[config.mk]
export PLATFORM = asap7
export DESIGN_NAME = pc_sequencer
export DESIGN_NICKNAME = d
export VERILOG_FILES = /design/src/rtl/core_pkg.sv /design/src/rtl/pc_sequencer_redirect_arb.sv /design/src/rtl/pc_sequencer.sv
export SDC_FILE = /design/constraint.sdc
export NUM_CORES = 1
export LEC_CHECK = 0
export ABC_AREA = 0
export BUFFER_PORTS_ARGS = -buffer_cell BUFx4_ASAP7_75t_R
export CAP_MARGIN = 20
export CELL_PAD_IN_SITES_DETAIL_PLACEMENT = 1
export CELL_PAD_IN_SITES_GLOBAL_PLACEMENT = 2
export CORE_MARGIN = 1
export CORE_UTILIZATION = 20
export CORNER = BC
export DETAILED_ROUTE_END_ITERATION = 10
export PLACE_DENSITY_LB_ADDON = 0.1
export REMOVE_ABC_BUFFERS = 1
export SKIP_CTS_REPAIR_TIMING = 1
export SYNTH_ARGS = -nofsm -noshare
export SYNTH_HDL_FRONTEND = slang
export SYNTH_SLANG_ARGS = --single-unit
export TNS_END_PERCENT = 100
[constraint.sdc]
# times in ps, capacitances in fF
create_clock -name clk -period 230 [get_ports clk]
set_input_delay 46 -clock clk [delete_from_list [all_inputs] [get_ports clk]]
set_output_delay 46 -clock clk [all_outputs]
set_load 1 [all_outputs]
[src/rtl/core_pkg.sv]
// Shared types and constants for the core front-end control blocks.
package core_pkg;

    typedef enum logic [1:0] {
        PC_SEQ    = 2'b00,
        PC_BRANCH = 2'b01,
        PC_JUMP   = 2'b10,
        PC_ZERO   = 2'b11
    } pc_sel_e;

    typedef enum logic [1:0] {
        INIT,
        RUN,
        FLUSH,
        HALTED
    } pcseq_state_e;

    localparam int FLUSH_CNT_W = 3;

    // Bit positions inside the one-hot redirect winner vector.
    localparam int WIN_JUMP    = 0;
    localparam int WIN_BRANCH  = 1;
    localparam int WIN_RESTART = 2;

    function automatic logic is_redirect(input logic [2:0] winner);
        return |winner;
    endfunction

endpackage

[src/rtl/pc_sequencer_redirect_arb.sv]
// Fixed-priority pick between restart, taken branch and register jump.
// Branch and jump requests are masked while the gate is active because they come from squashed work.
module redirect_arb
    import core_pkg::*;
(
    input  logic        restart_req,
    input  logic        br_valid,
    input  logic [31:0] br_target,
    input  logic        jr_valid,
    input  logic [31:0] jr_target,
    input  logic        flush_active,
    output logic [2:0]  winner,
    output logic [31:0] target
);

    always_comb begin
        winner = '0;
        target = '0;
        if (restart_req) begin
            winner[WIN_RESTART] = 1'b1;
        end else if (br_valid && !flush_active) begin
            winner[WIN_BRANCH] = 1'b1;
            target             = br_target;
        end else if (jr_valid && !flush_active) begin
            winner[WIN_JUMP] = 1'b1;
            target           = jr_target;
        end
    end

endmodule

[src/rtl/pc_sequencer.sv]
// Drives the PC register select/targets each cycle and produces the flush pulse-train after redirects.
// Holding the PC is done by selecting the branch input with pc_in fed back as the target.
module pc_sequencer
    import core_pkg::*;
#(
    parameter int FLUSH_CYCLES = 2,
    parameter int INIT_CYCLES  = 1
) (
    input  logic        clk,
    input  logic        reset,
    input  logic [31:0] pc_in,
    input  logic        br_valid,
    input  logic [31:0] br_target,
    input  logic        jr_valid,
    input  logic [31:0] jr_target,
    input  logic        restart_req,
    input  logic        halt_req,
    input  logic        stall,
    input  logic        imem_ready,
    output logic [1:0]  pc_choice,
    output logic [31:0] pc_branch_target,
    output logic [31:0] pc_jump_target,
    output logic        fetch_valid,
    output logic        flush,
    output logic        halted
);

    localparam logic [FLUSH_CNT_W-1:0] FLUSH_LOAD = FLUSH_CNT_W'(FLUSH_CYCLES);
    localparam logic [FLUSH_CNT_W-1:0] INIT_LAST  = FLUSH_CNT_W'(INIT_CYCLES - 1);

    pcseq_state_e            state;
    logic [FLUSH_CNT_W-1:0]  init_cnt;
    logic [FLUSH_CNT_W-1:0]  flush_cnt;
    logic [2:0]              winner;
    logic [31:0]             redir_target;
    logic                    redirect;
    logic                    hold;

    redirect_arb u_arb (
        .restart_req  (restart_req),
        .br_valid     (br_valid),
        .br_target    (br_target),
        .jr_valid     (jr_valid),
        .jr_target    (jr_target),
        .flush_active (state != RUN),
        .winner       (winner),
        .target       (redir_target)
    );

    assign redirect = is_redirect(winner);

    always_ff @(posedge clk) begin
        if (reset) begin
            state     <= INIT;
            init_cnt  <= '0;
            flush_cnt <= '0;
        end else begin
            case (state)
                INIT: begin
                    if (init_cnt >= INIT_LAST) begin
                        state <= RUN;
                    end else begin
                        init_cnt <= init_cnt + 1'b1;
                    end
                end
                RUN: begin
                    if (redirect) begin
                        state     <= FLUSH;
                        flush_cnt <= FLUSH_LOAD;
                    end else if (halt_req) begin
                        state <= HALTED;
                    end
                end
                FLUSH: begin
                    if (redirect) begin
                        flush_cnt <= FLUSH_LOAD;
                    end else if (halt_req) begin
                        state     <= HALTED;
                        flush_cnt <= '0;
                    end else if (flush_cnt <= 1) begin
                        state     <= RUN;
                        flush_cnt <= '0;
                    end else begin
                        flush_cnt <= flush_cnt - 1'b1;
                    end
                end
                HALTED: begin
                    if (restart_req) begin
                        state     <= FLUSH;
                        flush_cnt <= FLUSH_LOAD;
                    end else if (!halt_req) begin
                        state <= RUN;
                    end
                end
                default: state <= INIT;
            endcase
        end
    end

    // PC steering is combinational so the PC register follows in the same edge.
    always_comb begin
        pc_choice        = PC_SEQ;
        pc_branch_target = br_target;
        pc_jump_target   = jr_target;
        fetch_valid      = 1'b0;
        hold             = 1'b0;
        if (reset) begin
            pc_choice        = PC_ZERO;
            pc_branch_target = pc_in;
            pc_jump_target   = pc_in;
        end else begin
            case (state)
                INIT: pc_choice = PC_ZERO;
                RUN, FLUSH: begin
                    if (winner[WIN_RESTART]) begin
                        pc_choice = PC_ZERO;
                    end else if (winner[WIN_BRANCH]) begin
                        pc_choice        = PC_BRANCH;
                        pc_branch_target = redir_target;
                    end else if (winner[WIN_JUMP]) begin
                        pc_choice      = PC_JUMP;
                        pc_jump_target = redir_target;
                    end else if (halt_req || stall || !imem_ready) begin
                        hold = 1'b1;
                    end else begin
                        pc_choice   = PC_SEQ;
                        fetch_valid = 1'b1;
                    end
                end
                HALTED: begin
                    if (restart_req) begin
                        pc_choice = PC_ZERO;
                    end else begin
                        hold = 1'b1;
                    end
                end
                default: pc_choice = PC_ZERO;
            endcase
            if (hold) begin
                pc_choice        = PC_BRANCH;
                pc_branch_target = pc_in;
                pc_jump_target   = pc_in;
            end
        end
    end

    always_comb begin
        flush  = (state == FLUSH) && !reset;
        halted = (state == HALTED) && !reset;
    end

endmodule
==> impl_results.rst, run 1 <==
.. list-table::
   :header-rows: 1

   * - Metric
     - Value
   * - Worst Hold Margin
     - 37.4 ps
   * - WL final
     - 1.00 mm
   * - Worst Max-Slew Pin Slew
     - 37.0 ps
   * - I/O Buffers
     - 172
   * - Starting utilization of the core area
     - 0.207
   * - Count of warnings emitted by yosys
     - 1
   * - Antenna-violating nets left
     - 0
   * - Startpoint type of the worst setup path
     - flip-flop
   * - Asr flop ratio synth
     - 0
   * - Antenna diode count
     - 0
   * - Class of the tightest hold or removal check
     - primary input to flip-flop
   * - Portion of total power attributed to combinational logic
     - 0.805
   * - Smallest setup slack after layout
     - -30.5 ps
   * - Source-to-sink clock delay at the later pin of the worst-skew pair
     - 34 ps
   * - Fraction of synthesized cell area taken by the top area cell type
     - 0.372
   * - Area leader, netlist
     - AO22x2_ASAP7_75t_R
   * - Final period utilization
     - 1.13
   * - Power density over the cells
     - 10400 nW/um^2
   * - Final clock skew
     - 0.812 ps
   * - Remaining DRCs
     - 0
   * - Net count, final
     - 494
   * - Vias in the first global route
     - 2745
   * - TritonCTS clock tree
     - built
   * - Worst-case vdd ir drop
     - 3170 uV
   * - Class of the most critical setup path
     - flip-flop to primary output
   * - Post-Place Cells
     - 460
   * - # clock sinks
     - 5
   * - Switching fraction of total power
     - 0.302
   * - First-pass detailed-route iteration total
     - 2
   * - Synth-to-Final Area Change
     - 95.5%
   * - Fraction of power consumed by the clock network
     - 0.106
   * - Post-layout instance count excluding filler cells
     - around 470
   * - Leading post-synthesis cells by cell area
     - AO22x2_ASAP7_75t_R 37%, AND2x2_ASAP7_75t_R 25%, DFFHQNx1_ASAP7_75t_R 6.2%, BUFx6f_ASAP7_75t_R 5.0%, BUFx2_ASAP7_75t_R 4.0%
   * - Worst slew slack as a fraction of its limit
     - 0.884
   * - Shortest period the worst path allows
     - 261 ps
   * - Final setup viols
     - 64
   * - Area of the core
     - 114 sq um
   * - Average instance area after synthesis
     - 0.111 sq um
   * - Inserted Clock Buffers
     - 3
   * - Boundary Pins
     - 173
   * - Overall track demand over capacity in global routing
     - 0.0701
   * - Detailed router's first-iteration violation count
     - 59
   * - Area enclosed by the die boundary
     - 165 sq um
   * - Kind of end point of the critical path
     - primary output
   * - Number of vias per cell
     - 5.99
   * - Data arrival time at the worst-slack endpoint
     - 215 ps
   * - Internal Pwr Total
     - 0.000334 W
   * - Max Buffers Root-to-Sink
     - 2
   * - Post-synthesis instance area
     - 23.5 sq um
   * - Number of hold violations in the final report
     - 0
   * - Sequential share of power
     - 0.089
   * - Root buffer selected by CTS
     - BUFx4_ASAP7_75t_R
   * - Largest net degree at the start of global routing
     - 33
   * - Die Wd
     - 12.8 um
   * - M4 Resource Use GR
     - 0.0280
   * - Number of fillers in the final layout
     - around 760
   * - Mean routed wirelength per cell
     - 2.14 um
   * - Leak Pwr
     - about 32 nW
   * - Total net switching power
     - between 0.0001 and 0.00015 W
   * - Run status
     - complete, but fails checks
   * - Cell count after synthesis
     - 212
   * - H-tree levels
     - 1
   * - Weighted congestion at the end of routability-driven global placement
     - 0.540
   * - Final global-route overflow total
     - 0
   * - Register clock-pin slew on the reported worst setup and hold paths
     - 8 ps
   * - Violated checks
     - setup timing
   * - M2 usage in global routing
     - 0.153
   * - Top cells by count, synth
     - 67 x AND2x2_ASAP7_75t_R, 60 x AO22x2_ASAP7_75t_R, 13 x BUFx2_ASAP7_75t_R, 13 x INVx1_ASAP7_75t_R, 8 x BUFx6f_ASAP7_75t_R
   * - Row cnt
     - 39
   * - Overall die height
     - 12.8 um
   * - Post-Place Setup Slack
     - -7.91 ps
   * - Primary FF master, synth
     - DFFHQNx1_ASAP7_75t_R
   * - Number of slew-limit violations in the final report
     - 0
   * - Leading cell type by number of instances after synthesis
     - AND2x2_ASAP7_75t_R
   * - M3 GRT Util
     - 0.131
   * - Top fanout value on the critical path
     - 11
   * - Flops & latches, synth
     - 5
   * - Number of max-cap violations
     - 0
   * - Data required time at the worst endpoint
     - 184 ps
   * - Sequential share of the synthesized area
     - 0.0620
   * - Fmax
     - 3840 MHz
   * - Total number of vias
     - around 2800
   * - HPWL after DPL
     - 842 um
   * - Fraction of layout cells with a size suffix above 1
     - 0.866
   * - Number of distinct standard cells referenced by the synthesized netlist
     - 25
   * - Most congested layer reported by global routing
     - M2
   * - RSZ-0062 raised after global routing
     - yes
   * - First-pass GRT wire length
     - 1.50 mm
[layout make-up]
class	count	area (sq um)	share of cell area
clock buffers	4	0.379	0.00824
repair buffers	195	22.0	0.478
well taps	78	2.27	0.0495
multi-input cells	171	19.2	0.418
inverters	14	0.627	0.0136
flip-flops and latches	5	1.47	0.0320
[cells by family after synthesis]
| family | synth area share |
|---|---|
| simple gates | 0.344 |
| flops | 0.0620 |
| buf+inv | 0.120 |
| compound gates | 0.474 |
[state kept, by name, summed over array words and instances (netlist names)]
name / cells
flush_cnt: 3
state: 2
[cells in the final DEF (no fill, tap or decap), types with 3 or more instances in the layout]
cell	count
DFFHQNx1_ASAP7_75t_R	4
AND4x1_ASAP7_75t_R	4
BUFx3_ASAP7_75t_R	14
OR2x2_ASAP7_75t_R	3
INVx1_ASAP7_75t_R	13
AO21x1_ASAP7_75t_R	5
AND2x2_ASAP7_75t_R	67
OR3x1_ASAP7_75t_R	7
BUFx4_ASAP7_75t_R	136
BUFx6f_ASAP7_75t_R	45
AO22x1_ASAP7_75t_R	4
OR4x1_ASAP7_75t_R	3
NAND2x1_ASAP7_75t_R	3
AO22x2_ASAP7_75t_R	60
[critical path, stage by stage, from the launching register on]
cell	delay [ps]
DFFHQNx1_ASAP7_75t_R	46
INVx1_ASAP7_75t_R	12
AND4x1_ASAP7_75t_R	17
OR4x2_ASAP7_75t_R	39
BUFx3_ASAP7_75t_R	25
AO22x2_ASAP7_75t_R	21
BUFx4_ASAP7_75t_R	18
[final timing paths]
kind	from	endpoint	slack [ps]	cells past startpoint
worst max-delay path	state[0]	pc_branch_target[14]	-31	6
worst min-delay path	reset	state[0]	37	3
worst max register to register	state[0]	flush_cnt[1]	77	5
worst min register to register	flush_cnt[2]	flush_cnt[2]	42	1
[power groups by stage]
| stage | logic, W | clock network (W) | registers, W |
|---|---|---|---|
| after floorplan | 0.000153 | 0 | 0.0000449 |
| after global placement | 0.000349 | 0 | 0.0000431 |
| after detailed placement | 0.000349 | 0 | 0.0000430 |
| after CTS | 0.000350 | 0.0000513 | 0.0000424 |
| after global routing | 0.000400 | 0.0000539 | 0.0000428 |
| final | 0.000385 | 0.0000509 | 0.0000425 |
[metrics by stage]
stage                      util  setup TNS (ps)  total power (W)  instance area [sq um]
after global placement    0.381            -347         0.000392                   43.3
after global routing      0.404           -2155         0.000497                   46.0
after floorplan               -           -1471         0.000197                   21.3
after detailed placement  0.381            -412         0.000392                   43.3
after CTS                 0.384           -1985         0.000443                   43.7
final                     0.404           -1647         0.000478                   46.0
[layer usage]
metal  wire length, um  share of wire  up-vias
M3                 445           0.45      208
M5                  72          0.072        0
M4                 117           0.12       96
M1                   -              -     1128
M7                   0              0        -
M6                   0              0        0
M2                 365           0.37     1366
Note: power is estimated with default switching activity, not from simulation.
==> run 2, diff against run 1 <==
Settings changed: CORE_UTILIZATION 20 to 27, SYNTH_HIERARCHICAL from default to 1, SYNTH_MINIMUM_KEEP_SIZE from default to 0.
==> impl_results.rst, run 2 <==
.. list-table::
   :header-rows: 1

   * - Metric
     - Value
   * - Average instance area after synthesis
     - 0.101 sq um (-8.6%)
   * - Number of vias per cell
     - 7.74 (+29%)
   * - Start point of the worst min-delay path
     - flush_cnt[2]
   * - Switching fraction of total power
     - 0.371 (+0.0696)
   * - Final period utilization
     - 1.38 (+0.243)
   * - Final instance area
     - 65.9 sq um (+43%)
   * - Final standard cell utilization of the core
     - 0.402 (-0.00197)
   * - WL final
     - 1.93 mm (+93%)
   * - Root buffer selected by CTS
     - BUFx4_ASAP7_75t_R
   * - Largest registers ranked by flip-flop count
     - flush_cnt x3, state x2
   * - RR Endpoint
     - flush_cnt[1]
   * - Count of cells along the worst register-to-register path
     - 10 (+5)
   * - Category of cells accounting for the largest share of critical-path delay
     - simple AND/OR/NAND/NOR gates
   * - Sequence of cells on the critical path
     - INVx1 -> NAND2x1 -> NOR2x1 -> AND3x2 -> OR4x1 -> AO21x2 -> AOI22x1 -> BUFx6f -> BUFx4f -> OA21x2 -> BUFx4
   * - Hold path cells
     - 1 (-2)
   * - Mean routed wirelength per cell
     - 2.75 um (+28%)
   * - Leading cell type by number of instances after synthesis
     - OA21x2_ASAP7_75t_R
   * - Shortest period the worst path allows
     - 316 ps (+56.0 ps)
   * - Top cells by count, synth
     - 101 x OA21x2_ASAP7_75t_R, 69 x AO21x1_ASAP7_75t_R, 64 x AND4x1_ASAP7_75t_R
   * - Largest net degree at the start of global routing
     - 35 (+6.1%)
   * - Worst path bufs/invs
     - 4 (+1)
   * - Post-Place Setup Slack
     - -48.2 ps (-40.3 ps)
   * - Kind of end point of the critical path
     - primary output
   * - Area of the core
     - 164 sq um (+44%)
   * - Final setup viols
     - 67 (+4.7%)
   * - Sequential share of power
     - 0.056 (-0.033)
   * - Fraction of layout cells with a size suffix above 1
     - 0.607 (-0.260)
   * - Total number of vias
     - 5452 (+95%)
   * - Max Buffers Root-to-Sink
     - 2 (unchanged)
   * - Count of warnings emitted by yosys
     - 33 (+32)
   * - Number of fillers in the final layout
     - 1131 (+50%)
   * - R2R setup slack
     - 1 ps (-76 ps)
   * - Die Wd
     - 15.0 um (+17%)
   * - Boundary Pins
     - 173 (unchanged)
   * - Overall die height
     - 15.0 um (+17%)
   * - RSZ-0062 raised after global routing
     - yes
   * - Register clock-pin slew on the reported worst setup and hold paths
     - 9 ps (about the same)
   * - Net count, final
     - 715 (+45%)
   * - TritonCTS clock tree
     - built
   * - First-pass detailed-route iteration total
     - 6 (+4)
   * - Fmax
     - 3160 MHz (-18%)
   * - Total net switching power
     - 0.000261 W (+80%)
   * - Largest incremental delay on the critical path
     - 39 ps (-7 ps)
   * - Top fanout value on the critical path
     - 17 (+6)
   * - Cell count after synthesis
     - 448 (+110%)
   * - Smallest setup slack after layout
     - -86.5 ps (-56.0 ps)
   * - Detailed router's first-iteration violation count
     - 123 (+110%)
   * - Startpoint type of the worst setup path
     - flip-flop
   * - Starting utilization of the core area
     - 0.277 (+0.0705)
   * - Antenna diode count
     - 0 (unchanged)
   * - Class of the tightest hold or removal check
     - flip-flop to flip-flop
   * - Final global-route overflow total
     - 0 (unchanged)
   * - Remaining DRCs
     - 0 (unchanged)
   * - Vias in the first global route
     - 5370 (+96%)
   * - Asr flop ratio synth
     - 0 (unchanged)
   * - Top library cells by usage in the layout, fill and taps aside
     - 175 x BUFx4_ASAP7_75t_R, 101 x OA21x2_ASAP7_75t_R, 69 x AO21x1_ASAP7_75t_R
   * - Synth-to-Final Area Change
     - 45.1%
   * - Number of hold violations in the final report
     - 0 (unchanged)
   * - Hold-critical path endpoint
     - flush_cnt[2]
   * - Worst-case vdd ir drop
     - 2690 uV (-15%)
   * - Data arrival time at the worst-slack endpoint
     - 270 ps (+56 ps)
   * - Data required time at the worst endpoint
     - 184 ps (about the same)
   * - H-tree levels
     - 1 (unchanged)
   * - Worst Hold Margin
     - 36.7 ps (-0.701 ps)
   * - I/O Buffers
     - 172 (unchanged)
   * - Area leader, netlist
     - OA21x2_ASAP7_75t_R
   * - Worst slew slack as a fraction of its limit
     - 0.774 (-0.110)
   * - Class of the most critical setup path
     - flip-flop to primary output
   * - # clock sinks
     - 5 (unchanged)
   * - Number of distinct standard cells referenced by the synthesized netlist
     - 29 (+16%)
   * - Flops & latches, synth
     - 5 (unchanged)
   * - Leak Pwr
     - 44.6 nW (+39%)
   * - Final clock skew
     - 0.910 ps (+0.0981 ps)
   * - Power density over the cells
     - 10600 nW/um^2 (+2.3%)
   * - Violated checks
     - setup timing
   * - Number of slew-limit violations in the final report
     - 0 (unchanged)
   * - Run status
     - complete, but fails checks
   * - Primary FF master, synth
     - DFFHQNx1_ASAP7_75t_R
   * - Portion of total power attributed to combinational logic
     - 0.836 (+0.031)
   * - Number of flip-flops under the largest register name
     - 3 (unchanged)
   * - Row cnt
     - 47 (+21%)
   * - Post-layout power
     - 0.000701 W (+47%)
   * - HPWL after DPL
     - 1.43 mm (+70%)
   * - Source-to-sink clock delay at the later pin of the worst-skew pair
     - 34 ps (about the same)
   * - Leading post-synthesis cells by cell area
     - OA21x2_ASAP7_75t_R 23%, AND4x1_ASAP7_75t_R 14%, AO21x1_ASAP7_75t_R 13%, AO221x1_ASAP7_75t_R 10%, AND2x2_ASAP7_75t_R 7.1%
   * - Area enclosed by the die boundary
     - 224 sq um (+36%)
   * - Weighted congestion at the end of routability-driven global placement
     - 0.549 (+1.8%)
   * - First-pass GRT wire length
     - 2.89 mm (+93%)
   * - Sequential share of the synthesized area
     - 0.0321 (-0.0299)
   * - Max stage delay cell, worst path
     - DFFHQNx1_ASAP7_75t_R
   * - Fraction of synthesized cell area taken by the top area cell type
     - 0.227 (-0.145)
   * - Internal Pwr Total
     - 0.000441 W (+32%)
   * - Antenna-violating nets left
     - 0 (unchanged)
   * - Reg-to-reg startpoint
     - state[0]
   * - Worst Max-Slew Pin Slew
     - 72.2 ps (+35.2 ps)
   * - Overall track demand over capacity in global routing
     - 0.0992 (+0.0292)
   * - Area after detailed placement
     - 64.7 sq um (+49%)
   * - Post-synthesis instance area
     - 45.4 sq um (+93%)
   * - Fraction of power consumed by the clock network
     - 0.108 (+0.002)
   * - Leading cell type in the layout, fill and taps excluded
     - BUFx4_ASAP7_75t_R
   * - Biggest register
     - flush_cnt
   * - Number of max-cap violations
     - 0 (unchanged)
   * - Inserted Clock Buffers
     - 3 (unchanged)
==> run 2: cell count changes after synthesis, sizes merged, moves of 3 or more <==
| cell | delta |
|---|---|
| OA21 | +99 |
| AO21 | +65 |
| AO22 | -64 |
| AND4 | +60 |
| BUF | +41 |
| AND3 | +32 |
| AO221 | +32 |
| AND2 | -30 |
| NOR2 | +7 |
| INV | -4 |
| OR4 | -3 |
==> run 2: power by group through the flow <==
stage	clock [W]	sequential (W)	combinational, W
final	0.0000755	0.0000396	0.000586
after detailed placement	0	0.0000404	0.000576
after global placement	0	0.0000404	0.000573
after CTS	0.0000760	0.0000396	0.000577
after global routing	0.0000775	0.0000397	0.000609
after floorplan	0	0.0000444	0.000285
==> run 2: layout make-up <==
class	instances	area, sq um	share of cell area
Clock buffer	4	0.539	0.00819
Inverter	10	0.496	0.00752
Multi-Input combinational cell	370	37.6	0.570
Sequential cell	5	1.46	0.0221
Tap cell	94	2.74	0.0416
Timing Repair Buffer	221	23.1	0.350
==> run 2: worst register-to-register path, stage by stage, from the launching register on <==
cell	delay, ps
DFFHQNx1_ASAP7_75t_R	37
INVx1_ASAP7_75t_R	12
NAND2x1_ASAP7_75t_R	10
NOR2x1_ASAP7_75t_R	13
AND3x2_ASAP7_75t_R	26
BUFx3_ASAP7_75t_R	27
NOR3x1_ASAP7_75t_R	20
BUFx3_ASAP7_75t_R	18
OA21x2_ASAP7_75t_R	20
OR3x1_ASAP7_75t_R	20
AO32x1_ASAP7_75t_R	22
==> run 2: worst max-delay path by stage <==
stage / cells past startpoint / slack [ps] / start / to
after CTS: 10 / -88 / state[0] / pc_branch_target[6]
after global placement: 9 / -46 / restart_req / pc_jump_target[18]
after detailed placement: 10 / -48 / state[0] / pc_branch_target[9]
final: 11 / -86 / state[0] / pc_branch_target[5]
after global routing: 11 / -94 / state[0] / pc_branch_target[6]
after floorplan: 8 / -297 / state[0] / pc_branch_target[0]
==> run 2: metal layers <==
metal,vias up,track usage,wire length [um]
M1,2053,-,-
M2,2977,0.238,822
M3,344,0.189,864
M4,78,0.0204,135
M5,0,0.0345,111
M6,0,0,0
M7,-,0,0
==> run 2: metrics by stage <==
step	TNS, ps	instances
6_report	-5508	704
5_1_grt	-6062	704
4_1_cts	-5605	700
3_5_place_dp	-3058	696
3_3_place_gp	-2896	696
2_1_floorplan	-20333	385
==> run 2: kinds of logic (layout without fill, tap and decap cells) <==
logic type | count (synthesis) | count (layout) | synth area share
compound gates | 210 | 210 | 0.489
xor+xnor | 1 | 1 | 0.00385
buf+inv | 73 | 235 | 0.141
flops | 5 | 5 | 0.0321
simple gates | 159 | 159 | 0.334
==> run 3, diff against run 2 <==
Settings changed: GPL_TIMING_DRIVEN from default to 0.
==> impl_results.rst, run 3 (synthesis gave the netlist of run 2 again) <==
.. list-table::
   :header-rows: 1

   * - Metric
     - Value
   * - Vias in the first global route
     - 5344 (-0.48%)
   * - Power density over the cells
     - 11000 nW/um^2 (+2.9%)
   * - Worst-case vdd ir drop
     - 2020 uV (-25%)
   * - Fraction of layout cells with a size suffix above 1
     - 0.628 (+0.0216)
   * - Area enclosed by the die boundary
     - 224 sq um (unchanged)
   * - R2R setup slack
     - -13 ps (-14 ps)
   * - Reg-to-reg startpoint
     - state[0]
   * - Hold-critical path endpoint
     - flush_cnt[2]
   * - Worst slew slack as a fraction of its limit
     - 0.603 (-0.171)
   * - First-pass GRT wire length
     - 2.87 mm (-0.66%)
   * - Start point of the worst min-delay path
     - reset
   * - RR Endpoint
     - flush_cnt[1]
   * - Post-layout instance count excluding filler cells
     - 718 (+2.0%)
   * - Mean routed wirelength per cell
     - 3.11 um (+13%)
   * - Top library cells by usage in the layout, fill and taps aside
     - 129 x BUFx4_ASAP7_75t_R, 101 x OA21x2_ASAP7_75t_R, 69 x AO21x1_ASAP7_75t_R
   * - First-pass detailed-route iteration total
     - 4 (-2)
   * - Largest registers ranked by flip-flop count
     - flush_cnt x3, state x2
   * - Leading cell type in the layout, fill and taps excluded
     - BUFx4_ASAP7_75t_R
   * - Final global-route overflow total
     - 0 (unchanged)
   * - Count of cells along the worst register-to-register path
     - 10 (unchanged)
   * - Antenna-violating nets left
     - 0 (unchanged)
   * - RSZ-0062 raised after global routing
     - yes
   * - Number of hold violations in the final report
     - 0 (unchanged)
   * - Fmax
     - 2830 MHz (-10%)
   * - Number of vias per cell
     - 8.01 (+3.4%)
   * - Source-to-sink clock delay at the later pin of the worst-skew pair
     - 34 ps (about the same)
   * - Number of flip-flops under the largest register name
     - 3 (unchanged)
   * - Starting utilization of the core area
     - 0.277 (unchanged)
   * - Synth-to-Final Area Change
     - 55.3%
   * - Area after detailed placement
     - 60.7 sq um (-6.2%)
   * - # clock sinks
     - 5 (unchanged)
   * - Class of the tightest hold or removal check
     - primary input to flip-flop
   * - H-tree levels
     - 1 (unchanged)
   * - M3 WL post-DR
     - 1.06 mm (+22%)
   * - Area of the core
     - 164 sq um (unchanged)
   * - Net count, final
     - 729 (+2.0%)
   * - Final period utilization
     - 1.53 (+0.159)
   * - Final setup viols
     - 70 (+4.5%)
   * - Area taken by flip-flops and latches
     - 1.49 sq um (+2.0%)
   * - Max Buffers Root-to-Sink
     - 2 (unchanged)
   * - Inserted Clock Buffers
     - 3 (unchanged)
   * - Class of the most critical setup path
     - flip-flop to primary output
   * - Kind of end point of the critical path
     - primary output
   * - Total length of routed M4 wires
     - 190 um (+41%)
   * - Boundary Pins
     - 173 (unchanged)
   * - Worst Max-Slew Pin Slew
     - 127 ps (+54.8 ps)
   * - Weighted congestion at the end of routability-driven global placement
     - 0.540 (-1.7%)
   * - Number of fillers in the final layout
     - 1145 (+1.2%)
   * - Total number of vias
     - 5752 (+5.5%)
   * - Data required time at the worst endpoint
     - 184 ps (about the same)
   * - Post-Place Setup Slack
     - -421 ps (-373 ps)
   * - Startpoint type of the worst setup path
     - flip-flop
   * - Smallest setup slack after layout
     - -123 ps (-36.5 ps)
   * - Overall die height
     - 15.0 um (unchanged)
   * - Largest net degree at the start of global routing
     - 42 (+20%)
   * - M4 Resource Use GR
     - 0.0220 (+0.00157)
   * - Number of slew-limit violations in the final report
     - 0 (unchanged)
   * - Leak Pwr
     - 49.8 nW (+12%)
   * - TritonCTS clock tree
     - built
   * - Root buffer selected by CTS
     - BUFx4_ASAP7_75t_R
   * - M3 GRT Util
     - 0.206 (+0.0170)
   * - Overall track demand over capacity in global routing
     - 0.100 (+0.000920)
   * - Final instance area
     - 70.5 sq um (+7.0%)
   * - Biggest register
     - flush_cnt
   * - Most congested layer reported by global routing
     - M2
   * - Detailed router's first-iteration violation count
     - 112 (-8.9%)
   * - Number of max-cap violations
     - 0 (unchanged)
   * - Run status
     - complete, but fails checks
   * - Violated checks
     - setup timing
   * - Die Wd
     - 15.0 um (unchanged)
   * - I/O Buffers
     - 172 (unchanged)
   * - Final standard cell utilization of the core
     - 0.431 (+0.0283)
   * - Shortest period the worst path allows
     - 353 ps (+36.5 ps)
   * - M2 usage in global routing
     - 0.219 (-0.0189)
   * - Remaining DRCs
     - 0 (unchanged)
   * - Area used by multi-input combinational logic
     - 39.9 sq um (+6.1%)
   * - Top fanout value on the critical path
     - 13 (-4)
   * - HPWL after DPL
     - 1.25 mm (-12%)
   * - Post-Place Cells
     - 654 (-6.0%)
   * - Antenna diode count
     - 0 (unchanged)
   * - Row cnt
     - 47 (unchanged)
   * - Hold path cells
     - 2 (+1)
   * - Setup TNS
     - -7781 ps (-2273 ps)
   * - Final clock skew
     - 0.555 ps (-0.356 ps)
   * - Data arrival time at the worst-slack endpoint
     - 307 ps (+37 ps)
   * - Register clock-pin slew on the reported worst setup and hold paths
     - 9 ps (about the same)
   * - WL M2
     - 877 um (+6.7%)
   * - WL final
     - 2.24 mm (+16%)
## run 3: cell count changes in the layout (fill, tap and decap cells not counted), moves of 3 or more
cell                 delta
BUFx3_ASAP7_75t_R      +11
BUFx4_ASAP7_75t_R      -46
BUFx6f_ASAP7_75t_R     +34
INVx1_ASAP7_75t_R       -3
NAND3x2_ASAP7_75t_R     +4
## run 3: metrics by stage
step / power [W] / hold WS, ps
after detailed placement: 0.000595 / 37.8
after floorplan: 0.000329 / 35.1
after global routing: 0.000797 / 30.3
after CTS: 0.000646 / 28.4
final: 0.000773 / 30.0
after global placement: 0.000571 / 36.7
## run 3: worst max-delay path by stage
stage	from	end	slack, ps	cells after the start
floorplan	state[0]	pc_branch_target[0]	-297	8
global placement	state[0]	pc_jump_target[30]	-442	9
detailed placement	state[0]	pc_jump_target[20]	-421	9
CTS	state[0]	pc_jump_target[20]	-459	9
global route	state[0]	pc_jump_target[23]	-130	11
finish	state[0]	pc_jump_target[23]	-123	11
## run 3: layout make-up
cell class / instances / share of cell area
Timing Repair inverter: 1 / 0.00124
Multi-Input combinational cell: 380 / 0.565
Inverter: 10 / 0.00847
Sequential cell: 5 / 0.0211
Clock buffer: 4 / 0.00537
Timing Repair Buffer: 224 / 0.360
Tap cell: 94 / 0.0389
## run 3: where the power goes
group	leakage (nW)	switching (W)	internal, W
Sequential	0.884	0.00000551	0.0000379
Combinational	48.6	0.000283	0.000395
Clock	0.272	0.0000151	0.0000364
Total	49.8	0.000303	0.000469
## run 3: worst max-delay path: stages, from the launching register on
cell	delay, ps
DFFHQNx2_ASAP7_75t_R	50
INVx3_ASAP7_75t_R	12
NAND2x2_ASAP7_75t_R	14
NOR2x2_ASAP7_75t_R	17
AND3x4_ASAP7_75t_R	25
OR4x1_ASAP7_75t_R	30
AO21x2_ASAP7_75t_R	24
AOI22x1_ASAP7_75t_R	14
BUFx6f_ASAP7_75t_R	22
BUFx6f_ASAP7_75t_R	19
OA21x2_ASAP7_75t_R	18
BUFx4_ASAP7_75t_R	17
## run 3: per-layer routing
metal  vias to the layer above  share of wire
M7                           -              0
M6                           0              0
M5                           0          0.049
M4                          83          0.085
M3                         411           0.47
M2                        3167           0.39
M1                        2091              -
